### src/rtl/mem_wb_pkg.sv
// mem_wb_pkg: shared types and constants for the MEM/WB stage.
//   WORD_W / REG_W     : datapath word and register-number widths
//   ACK_TIMEOUT_DEF    : default number of dmem wait cycles before abort
//   TO_CNT_W           : width of the wait counter (ACK_TIMEOUT <= 255)
//   mwb_state_e        : IDLE / ACCESS / DONE
//   m_entry_t          : contents of the M pipeline register
package mem_wb_pkg;
    localparam int WORD_W          = 32;
    localparam int REG_W           = 5;
    localparam int ACK_TIMEOUT_DEF = 16;
    localparam int TO_CNT_W        = 8;

    typedef logic [WORD_W-1:0] word_t;
    typedef logic [REG_W-1:0]  regn_t;

    typedef enum logic [1:0] {
        IDLE   = 2'd0,
        ACCESS = 2'd1,
        DONE   = 2'd2
    } mwb_state_e;

    typedef struct packed {
        logic  valid;
        logic  regwr;
        logic  memrd;
        logic  memwr;
        regn_t rw;
        word_t alu;
        word_t b;
    } m_entry_t;
endpackage

### src/rtl/mem_wb_timeout.sv
// mem_wb_timeout: counts cycles a dmem request waits for its ack.
//   clk, rst_n : clock, synchronous active-low reset
//   i_start    : first cycle of a new request (count restarts from zero)
//   i_wait     : request outstanding and not acked this cycle
//   o_expired  : this is waiting cycle number ACK_TIMEOUT (abort now)
module mem_wb_timeout
    import mem_wb_pkg::*;
#(
    parameter int ACK_TIMEOUT = ACK_TIMEOUT_DEF
) (
    input  logic clk,
    input  logic rst_n,
    input  logic i_start,
    input  logic i_wait,
    output logic o_expired
);
    localparam logic [TO_CNT_W-1:0] LIMIT = TO_CNT_W'(ACK_TIMEOUT - 1);

    logic [TO_CNT_W-1:0] r_cnt;
    logic [TO_CNT_W-1:0] w_cnt;

    // The start cycle counts as wait cycle zero regardless of any stale count.
    assign w_cnt     = i_start ? '0 : r_cnt;
    assign o_expired = i_wait && (w_cnt == LIMIT);

    always_ff @(posedge clk) begin
        if (!rst_n)
            r_cnt <= '0;
        else if (i_start || i_wait)
            r_cnt <= w_cnt + TO_CNT_W'(i_wait);
    end
endmodule

### src/rtl/mem_wb_stage.sv
// mem_wb_stage: M pipeline register, data-memory handshake and W write port.
//   clk, rst_n                 : clock, synchronous active-low reset
//   validE/ALUOutE/bE/rwE/...E : EX result and controls, held while stallM=1
//   stallM                     : a load/store in M is waiting for dmem_ack
//   dmem_req/we/addr/wdata     : data-memory request, held until ack
//   dmem_ack/dmem_rdata        : response, rdata valid in the ack cycle
//   RegWriteW/rwW/ResultW      : register-file write port (registered)
//   fwdValidM/fwdRwM/fwdValM   : forwarding source for EX (non-memory ops only)
//   memErr                     : one-cycle pulse on an aborted access
// Build option MEM_ALIGN_CHECK_EN: a load/store with a misaligned address is
// rejected in its first M cycle with memErr and no request.
module mem_wb_stage
    import mem_wb_pkg::*;
#(
    parameter int ACK_TIMEOUT = ACK_TIMEOUT_DEF
) (
    input  logic              clk,
    input  logic              rst_n,
    input  logic              validE,
    input  logic [WORD_W-1:0] ALUOutE,
    input  logic [WORD_W-1:0] bE,
    input  logic [REG_W-1:0]  rwE,
    input  logic              RegWriteE,
    input  logic              MemReadE,
    input  logic              MemWriteE,
    output logic              stallM,
    output logic              dmem_req,
    output logic              dmem_we,
    output logic [WORD_W-1:0] dmem_addr,
    output logic [WORD_W-1:0] dmem_wdata,
    input  logic              dmem_ack,
    input  logic [WORD_W-1:0] dmem_rdata,
    output logic              RegWriteW,
    output logic [REG_W-1:0]  rwW,
    output logic [WORD_W-1:0] ResultW,
    output logic              fwdValidM,
    output logic [REG_W-1:0]  fwdRwM,
    output logic [WORD_W-1:0] fwdValM,
    output logic              memErr
);
    mwb_state_e r_state, w_next;
    m_entry_t   r_m;
    logic       r_to_err;
    logic       w_memop, w_aluop, w_misalign, w_issue, w_bad, w_ack;
    logic       w_start, w_expired;

    assign w_memop = r_m.valid && (r_m.memrd || r_m.memwr);
    assign w_aluop = r_m.valid && !r_m.memrd && !r_m.memwr;

`ifdef MEM_ALIGN_CHECK_EN
    assign w_misalign = w_memop && (r_m.alu[1:0] != 2'b00);
`else
    assign w_misalign = 1'b0;
`endif

    // DONE is the writeback cycle of a load; a load/store that entered M
    // behind it waits (stalled, no request) and starts once back in IDLE.
    assign w_issue = w_memop && !w_misalign && (r_state != DONE);
    assign w_bad   = w_misalign && (r_state != DONE);
    // An ack with no request outstanding is ignored.
    assign w_ack   = w_issue && dmem_ack;
    assign w_start = w_issue && (r_state == IDLE);

    mem_wb_timeout #(.ACK_TIMEOUT(ACK_TIMEOUT)) u_timeout (
        .clk       (clk),
        .rst_n     (rst_n),
        .i_start   (w_start),
        .i_wait    (w_issue && !dmem_ack),
        .o_expired (w_expired)
    );

    // FSM state register
    always_ff @(posedge clk) begin
        if (!rst_n) r_state <= IDLE;
        else        r_state <= w_next;
    end

    // FSM next state
    always_comb begin
        w_next = r_state;
        case (r_state)
            IDLE, ACCESS: begin
                if (w_issue) begin
                    if (w_ack)          w_next = r_m.memrd ? DONE : IDLE;
                    else if (w_expired) w_next = IDLE;
                    else                w_next = ACCESS;
                end else begin
                    w_next = IDLE;
                end
            end
            DONE:    w_next = IDLE;
            default: w_next = IDLE;
        endcase
    end

    // FSM outputs
    always_comb begin
        dmem_req = w_issue;
        dmem_we  = w_issue && r_m.memwr;
        stallM   = w_memop && !w_bad && !w_ack;
        memErr   = r_to_err || w_bad;
    end

    assign dmem_addr  = r_m.alu;
    assign dmem_wdata = r_m.b;

    assign fwdValidM = w_aluop && r_m.regwr && (r_m.rw != '0);
    assign fwdRwM    = r_m.rw;
    assign fwdValM   = r_m.alu;

    // M register; an aborted access is dropped even though stallM held it.
    always_ff @(posedge clk) begin
        if (!rst_n)
            r_m <= '0;
        else if (w_expired)
            r_m.valid <= 1'b0;
        else if (!stallM) begin
            if (validE) r_m <= {1'b1, RegWriteE, MemReadE, MemWriteE, rwE, ALUOutE, bE};
            else        r_m.valid <= 1'b0;
        end
    end

    // Timeout error is reported the cycle after the request is dropped.
    always_ff @(posedge clk) begin
        if (!rst_n) r_to_err <= 1'b0;
        else        r_to_err <= w_expired;
    end

    // W register: ALU result straight from M, or load data on ack.
    always_ff @(posedge clk) begin
        if (!rst_n) begin
            RegWriteW <= 1'b0;
            rwW       <= '0;
            ResultW   <= '0;
        end else if (w_aluop) begin
            RegWriteW <= r_m.regwr && (r_m.rw != '0);
            rwW       <= r_m.rw;
            ResultW   <= r_m.alu;
        end else if (w_ack && r_m.memrd) begin
            RegWriteW <= r_m.regwr && (r_m.rw != '0);
            rwW       <= r_m.rw;
            ResultW   <= dmem_rdata;
        end else begin
            RegWriteW <= 1'b0;
        end
    end
endmodule
### config.mk
export PLATFORM = asap7
export DESIGN_NAME = mem_wb_stage
export DESIGN_NICKNAME = d
export VERILOG_FILES = /design/src/rtl/mem_wb_pkg.sv /design/src/rtl/mem_wb_timeout.sv /design/src/rtl/mem_wb_stage.sv
export SDC_FILE = /design/constraint.sdc
export NUM_CORES = 1
export LEC_CHECK = 0
export ABC_AREA = 1
export BUFFER_PORTS_ARGS = -buffer_cell BUFx2_ASAP7_75t_R
export CAP_MARGIN = 20
export CORE_ASPECT_RATIO = 0.9
export CORE_MARGIN = 2
export CORE_UTILIZATION = 52
export CORNER = TC
export CTS_CLUSTER_SIZE = 24
export DETAILED_ROUTE_END_ITERATION = 12
export GPL_TIMING_DRIVEN = 0
export PLACE_DENSITY = 0.82
export SLEW_MARGIN = 30
export SYNTH_ARGS = -nofsm -noshare
export SYNTH_HDL_FRONTEND = slang
export SYNTH_SLANG_ARGS = --single-unit
### constraint.sdc
# times in ps, capacitances in fF
create_clock -name clk -period 362 [get_ports clk]
set_clock_uncertainty 15 [all_clocks]
set_input_delay 90.5 -clock clk [delete_from_list [all_inputs] [get_ports clk]]
set_output_delay 90.5 -clock clk [all_outputs]
set_load 0.5 [all_outputs]
==> flow_summary.json, run 1 <==
{
  "die_height_um": 16.8,
  "synthFlopType": "DFFHQNx1",
  "cts_tree": "done",
  "netSwitchingFraction_pct": 25.5,
  "die_area_um2": 305,
  "antennaDiodeCount": 0,
  "io_buffers": 250,
  "cts.sinks": 122,
  "fin_area_um2": 123,
  "netlist.area_leader.share_pct": 37.7,
  "antenna_left": 0,
  "synth_area_um2": 94.3,
  "hold_class": "primary input to flip-flop",
  "gp_congestion": 0.574,
  "hold_viol_final": 0,
  "min_to": "dmem_wdata[23]",
  "ir_drop_mv": 4.00,
  "setup.worst_path.start": "r_m[70]",
  "grt_max_degree": 19,
  "hp-start": "bE[23]",
  "synth_largest_area_cell": "DFFHQNx1",
  "core_um2": 175,
  "path_clk_slew_ps": 16,
  "arrival_ps": 249,
  "clkPwrFrac_pct": 43.1,
  "ys_warn_count": 1,
  "power_per_cell_area_nw_per_um2": 10200,
  "cts_max_level": 4,
  "grt_first_pass_wirelength_um": 3550,
  "via_per_inst": 6.05,
  "required_ps": 257,
  "ff2ff_path_depth": 9,
  "status": "finished clean",
  "r2r_slack_ps": 44,
  "p_seq_share_pct": 36.7,
  "setup_tns_ps": 0,
  "clk_path_buf_depth": 2,
  "slew_headroom_pct": 77.5,
  "drv_cap": 0,
  "crit_type": "flip-flop to primary output",
  "fmax_ghz": 2.82,
  "yosysSeqAreaShare_pct": 37.7,
  "drv_slew": 0,
  "grt_pass1_vias": 6562,
  "drc": 0,
  "initialDrtViolationCount": 140,
  "place_hpwl_um": 1930,
  "net-switching-power_uw": 317,
  "fin_util_pct": 70.1,
  "area_growth_syn_to_layout_pct": 30.1,
  "root_buffer": "BUFx4",
  "routedWlPerCell_um": 2.02,
  "syn-instance-count": 777,
  "post-route-min-period_ps": 354,
  "combPwrFrac_pct": 20.2,
  "crit_path_max_fanout": 2,
  "synth-seq-cells": 122,
  "ys_types": 24,
  "grtUsageTotal_pct": 9.35,
  "place_area_um2": 115,
  "totalWireLength_um": 2340,
  "worst_pin_slew_ps": 72.0,
  "start_util_pct": 53.9,
  "synth.avg_cell_area_um2": 0.121,
  "yosysMostFrequentCell": "INVx1",
  "rsz0062_at_grt": "true",
  "core.rowCount": 46,
  "r2r_end": "u_timeout.r_cnt[3]",
  "p_leak_nw": 116,
  "dieWidth_um": 18.2,
  "nNetsFinal": 1163,
  "async_reset_ff_share_pct": 0,
  "drive_gt1_share_pct": 58.1,
  "firstDrtPassIters": 4,
  "cp-start-kind": "flip-flop",
  "finalCritPeriodShare_pct": 97.9,
  "setup_viol": 0,
  "fill_cells": 959,
  "p_int_uw": 928,
  "synthTopCellsByCount": "INVx1, DFFHQNx1, BUFx2",
  "whs_path_depth": 2,
  "cts_inserted_buffers": 17,
  "worstSetupEndpointType": "primary output",
  "syn_nets": 885,
  "dr_total_vias": 7019,
  "grt-ovfl-total": 0,
  "synthTopCellsByArea": "DFFHQNx1, OA21x2, AOI21x1, BUFx2, INVx1",
  "io_pins": 252,
  "clk_latency_ps": 84,
  "cts_hold_buf": 0,
  "r2r-start": "r_m[70]"
}
==> critical path, stage by stage, from the launching register on <==
cell	delay (ps)
DFFHQNx1	55
BUFx3	25
AOI21x1	15
INVx1	11
AO21x2	32
INVx2	11
BUFx3	17
==> timing repair <==
item | 4_1_cts | 5_1_grt
setup endpoints to repair | 4 | 4
pin swaps | 1 | 1
setup buffers | 8 | 3
resized for setup | 5 | 4
==> power groups by stage <==
stage                     clock [mW]  sequential [mW]  combinational [mW]
after floorplan                    0            0.467               0.171
after global placement             0            0.469               0.248
after detailed placement           0            0.469               0.250
after CTS                      0.539            0.457               0.255
after global routing           0.551            0.458               0.267
final                          0.536            0.457               0.252
==> state kept, by name (all words and copies together) (netlist names) <==
register         flops
ResultW             32
dmem_wdata          32
rwW                  5
RegWriteW            1
fwdRwM               5
r_to_err             1
r_m                  4
u_timeout.r_cnt      8
dmem_addr           32
r_state              2
==> per-layer routing <==
metal	vias up	wire length, um	track usage, %	share of wire, %
M5	4	143	3.88	6.1
M7	-	0	0	0
M3	452	997	16.7	43
M1	2879	-	-	-
M6	0	0	0	0
M2	3526	833	18.6	36
M4	158	367	7.14	16
==> worst max path at each step <==
stage,slack [ps],endpoint
global placement,16,fwdValidM
finish,8,stallM
floorplan,55,fwdValidM
global route,-3,stallM
detailed placement,15,fwdValidM
CTS,2,stallM
==> cells by family after synthesis <==
group / count (synthesis) / synth area share [%]
flip-flops: 122 / 37.7
buffers and inverters: 272 / 18.3
AO/OA/AOI/OAI: 235 / 27.2
AND/OR/NAND/NOR: 148 / 16.8
==> cell usage in the layout, fill, tap and decap left out, drive strengths merged <==
master,n
DFFHQN,122
BUF,428
OR4,1
AND2,40
OA21,108
AOI21,81
INV,135
AND3,6
OAI21,38
AO21,7
NOR2,49
AND5,1
NAND3,2
NOR3,2
NAND2,45
AOI22,1
OR3,2
==> metrics by stage <==
step,hold slack (ps),std cells,setup WS [ps],power (mW)
after CTS,12.6,1158,2.05,1.25
final,14.1,1160,7.78,1.25
after floorplan,49.7,777,54.7,0.638
after global routing,9.30,1160,-3.27,1.28
after detailed placement,52.6,1119,14.9,0.720
after global placement,52.1,1119,15.7,0.717
==> layout make-up <==
class	count	area (um^2)	area share [%]
Sequential cell	122	35.6	29.0
Multi-Input combinational cell	383	41.5	33.8
Inverter	128	5.63	4.59
Clock inverter	7	0.671	0.547
Timing Repair Buffer	260	19.1	15.6
Buffer	143	11.6	9.48
Tap cell	92	2.68	2.19
Clock buffer	25	5.85	4.77
No activity file was read; power rests on OpenSTA's default activity.
==> run 2, diff against run 1 <==
SETUP_SLACK_MARGIN = 10.0   (was not set)
SLEW_MARGIN = 20   (was 30)
==> run 2 against run 1 <==
Net effect: global-route usage hardly changed; utilization is 0.40 points higher; sequential power hardly changed; clock power hardly changed; routed wire length is 0.51% higher; first-iteration DRC count is 5.7% lower.
==> flow_summary.json, run 2 (synthesis gave the netlist of run 1 again) <==
{
  "slew_headroom_pct": 77.6,
  "setup_tns_ps": 0,
  "layout.cells.non_filler": 1167,
  "place_hpwl_um": 1930,
  "crit_path_max_fanout": 2,
  "hold_class": "primary input to flip-flop",
  "grt_pass1_vias": 6607,
  "dr_total_vias": 6977,
  "ir_drop_mv": 4.00,
  "grtUsageTotal_pct": 9.39,
  "fin_area_um2": 123,
  "cts_inserted_buffers": 17,
  "grt_first_pass_wirelength_um": 3570,
  "fmax_ghz": 2.83,
  "drt-m2-wl_um": 834,
  "dieWidth_um": 18.2,
  "cpLargestDelayFamily": "buffers and inverters",
  "crit_type": "flip-flop to primary output",
  "dp.cells": 1119,
  "worst_pin_slew_ps": 71.7,
  "drv_cap": 0,
  "finalCritPeriodShare_pct": 97.5,
  "start_util_pct": 53.9,
  "fill_cells": 962,
  "hold_viol_final": 0,
  "status": "finished clean",
  "core_um2": 175,
  "drv_slew": 0,
  "rsz0062_at_grt": "true",
  "grt_max_degree": 19,
  "firstDrtPassIters": 4,
  "cts_max_level": 4,
  "io_buffers": 250,
  "initialDrtViolationCount": 132,
  "fin_util_pct": 70.5,
  "clk_path_buf_depth": 2,
  "drive_gt1_share_pct": 58.4,
  "clk_latency_ps": 84,
  "area_growth_syn_to_layout_pct": 30.8,
  "core.rowCount": 46,
  "cp-start-kind": "flip-flop",
  "post-route-min-period_ps": 353,
  "worstSetupEndpointType": "primary output",
  "die_area_um2": 305,
  "total_power_mw": 1.25,
  "antennaDiodeCount": 0,
  "io_pins": 252,
  "cpMostUsedCell": "BUFx3",
  "power_per_cell_area_nw_per_um2": 10100,
  "via_per_inst": 5.98,
  "place_area_um2": 115,
  "path_clk_slew_ps": 16,
  "root_buffer": "BUFx4",
  "grt-ovfl-total": 0,
  "cts_tree": "done",
  "gp_congestion": 0.574,
  "layout_commonest_cell": "BUFx2",
  "cts.sinks": 122,
  "crit_chain": "BUFx3 -> AOI21x1 -> INVx1 -> AO21x2 -> INVx2 -> BUFx3",
  "setup_viol": 0,
  "max_stage_delay_ps": 55,
  "antenna_left": 0,
  "dr_wl_m4_um": 369,
  "die_height_um": 16.8,
  "wl_m3_um": 1010,
  "totalWireLength_um": 2350,
  "nNetsFinal": 1170,
  "routedWlPerCell_um": 2.02,
  "drc": 0,
  "critPathSlowestCell": "DFFHQNx1",
  "p_leak_nw": 117,
  "final_cell_mix": "BUFx2, INVx1, DFFHQNx1",
  "crit_buf_inv": 4,
  "arrival_ps": 248,
  "required_ps": 257
}
-- run 2: cell count changes in the layout (fill, tap and decap cells not counted), sizes merged --
cell,change
BUF,+7
-- run 2: through the flow --
stage | hold WS [ps] | setup slack (ps)
after floorplan | 49.7 | 54.7
after global placement | 52.1 | 15.7
after detailed placement | 52.6 | 14.9
after CTS | 12.6 | 10.2
after global routing | 9.30 | -1.10
final | 14.0 | 8.97
-- run 2: worst paths after layout --
check,from,depth (start not counted),to,slack [ps]
hold reg to reg,ResultW[31],3,ResultW[31],52
setup reg to reg,r_m[69],11,ResultW[13],40
hold / removal,bE[23],2,dmem_wdata[23],14
setup / recovery,r_m[69],6,stallM,9
-- run 2: power breakdown --
part | total (mW) | internal (mW) | leakage, nW | switching [mW]
Clock | 0.536 | 0.353 | 9.77 | 0.183
Combinational | 0.255 | 0.140 | 80.2 | 0.115
Sequential | 0.457 | 0.437 | 27.5 | 0.0197
-- run 2: what timing repair did --
action	4_1_cts	5_1_grt
endpoints found under the setup margin	4	4
hold buffers	0	0
pin swaps	3	2
resized for setup	6	6
setup buffers	12	5
-- run 2: cell type report --
class                      instances  area, um^2  share of cell area [%]
tap                               92        2.68                    2.17
buffer                           143        11.6                    9.43
timing repair buffer             267        19.8                    16.0
multi-input combinational        383        41.6                    33.7
sequential                       122        35.6                    28.8
clock buffer                      25        5.85                    4.74
clock inverter                     7       0.671                   0.544
inverter                         128        5.63                    4.56
-- run 2: layer usage --
metal | up-vias | part of all wire, % | global-route usage, %
M7 | - | 0 | 0
M6 | 0 | 0 | 0
M5 | 4 | 6.1 | 3.89
M4 | 159 | 16 | 7.14
M3 | 435 | 43 | 16.8
M2 | 3486 | 35 | 18.6
M1 | 2893 | - | -
==> run 3, diff against run 2 <==
clock period = 398 ps   (was 362 ps; I/O delays follow)
==> run 3 against run 2 <==
Net effect: cell count shrank 0.69%; die area is the same; combinational power shrank 10%; critical path depth shrank 1; first-iteration DRC count grew 6.8%; total power shrank 9.2%; sequential power shrank 9.0%; routed wire length shrank 0.89%; critical endpoint is now fwdValidM.
==> flow_summary.json, run 3 (synthesis gave the netlist of run 1 again) <==
{
  "dr_wl_m4_um": 363,
  "p_leak_nw": 116,
  "grt_use_m3_pct": 16.6,
  "fin_area_um2": 123,
  "grt_pass1_vias": 6534,
  "die_height_um": 16.8,
  "cts_max_level": 4,
  "drt-m2-wl_um": 830,
  "wl_m3_um": 990,
  "drv_cap": 0,
  "antennaDiodeCount": 0,
  "io_buffers": 250,
  "die_area_um2": 305,
  "io_pins": 252,
  "antenna_left": 0,
  "clk_latency_ps": 83,
  "cts_inserted_buffers": 17,
  "cp-start-kind": "flip-flop",
  "crit_type": "flip-flop to primary output",
  "worstSetupEndpointType": "primary output",
  "grt-ovfl-total": 0,
  "cts_tree": "done",
  "initialDrtViolationCount": 141,
  "post-route-min-period_ps": 379,
  "drv_slew": 0,
  "use_m2_pct": 18.5,
  "rsz0062_at_grt": "true",
  "dr_total_vias": 6977,
  "area_growth_syn_to_layout_pct": 29.9,
  "slew_headroom_pct": 77.6,
  "dieWidth_um": 18.2,
  "root_buffer": "BUFx4",
  "layout_commonest_cell": "BUFx2",
  "path_clk_slew_ps": 16,
  "layout.cells.non_filler": 1159,
  "gp_congestion": 0.574,
  "grt_max_degree": 20,
  "routedWlPerCell_um": 2.01,
  "cts.sinks": 122,
  "core_um2": 175,
  "ir_drop_mv": 3.63,
  "dp.cells": 1119,
  "core.rowCount": 46,
  "place_area_um2": 115,
  "fin_ws_ps": 19.4,
  "totalWireLength_um": 2330,
  "place_hpwl_um": 1930,
  "via_per_inst": 6.02,
  "crit_path_max_fanout": 4,
  "fmax_ghz": 2.64,
  "nNetsFinal": 1162,
  "arrival_ps": 264,
  "total_power_mw": 1.13,
  "required_ps": 284,
  "cts_hold_buf": 0,
  "status": "finished clean",
  "power_per_cell_area_nw_per_um2": 9240,
  "use_m4_pct": 7.14,
  "grt_first_pass_wirelength_um": 3540,
  "drive_gt1_share_pct": 57.9,
  "final_cell_mix": "BUFx2, INVx1, DFFHQNx1",
  "hold_viol_final": 0,
  "finalCritPeriodShare_pct": 95.1,
  "drc": 0,
  "firstDrtPassIters": 4,
  "r2r_slack_ps": 69,
  "clk_path_buf_depth": 2,
  "worst_pin_slew_ps": 71.8,
  "hold_class": "primary input to flip-flop",
  "setup_viol": 0,
  "pre_cts_slack_ps": 41.9,
  "busiest_layer": "M2",
  "grtUsageTotal_pct": 9.31,
  "start_util_pct": 53.9
}
[run 3: cell count changes in the layout (fill, tap and decap cells not counted)]
cell	previous run	this run
BUFx2	362	366
BUFx3	40	28
INVx1	126	127
INVx2	2	1
NOR2x1	18	19
NOR2x2	31	30
[run 3: area by class of cell]
cell class	instances	area (um^2)
fillers	959	52.5
multi-input cells	383	41.5
flip-flops and latches	122	35.6
repair buffers	259	19.0
plain buffers	143	11.6
clock buffers	25	5.85
inverters	128	5.61
well taps	92	2.68
clock inverters	7	0.671
[run 3: worst max-delay path, stage by stage (launching register included)]
cell and delay [ps]:
DFFHQNx1 63, INVx1 18, OR3x1 44, BUFx6f 25
NOR2x1 10, BUFx2 20
[run 3: timing repair]
item,CTS,global route
setup buffers,2,7
resized for setup,2,4
endpoints found under the setup margin,4,2
pin swaps,1,0
[run 3: path summary, 6_finish.rpt]
kind | start | to | cells after the start
max | r_m[70] | fwdValidM | 5
min | bE[23] | dmem_wdata[23] | 2
max reg2reg | r_m[69] | u_timeout.r_cnt[3] | 9
min reg2reg | ResultW[31] | ResultW[31] | 3
[run 3: per-stage QoR]
stage               utilization, %  setup TNS [ps]  hold slack (ps)
CTS                           69.6           -7.09             21.6
detailed placement            65.8               0             52.6
global route                  70.0               0             18.3
floorplan                        -               0             49.7
global placement              65.8               0             52.1
finish                        70.0               0             23.0
[run 3: per-layer routing]
| metal | vias to the layer above | part of all wire, % |
|---|---|---|
| M1 | 2877 | - |
| M7 | - | 0 |
| M4 | 158 | 16 |
| M2 | 3496 | 36 |
| M3 | 442 | 42 |
| M6 | 0 | 0 |
| M5 | 4 | 6.3 |
[run 3: power breakdown]
group          switching (mW)  leakage [nW]  internal (mW)  total, mW
Clock                   0.167          9.77          0.321      0.488
Sequential             0.0182          27.5          0.398      0.416
Combinational           0.104          78.5          0.125      0.229
Total                   0.289           116          0.844       1.13
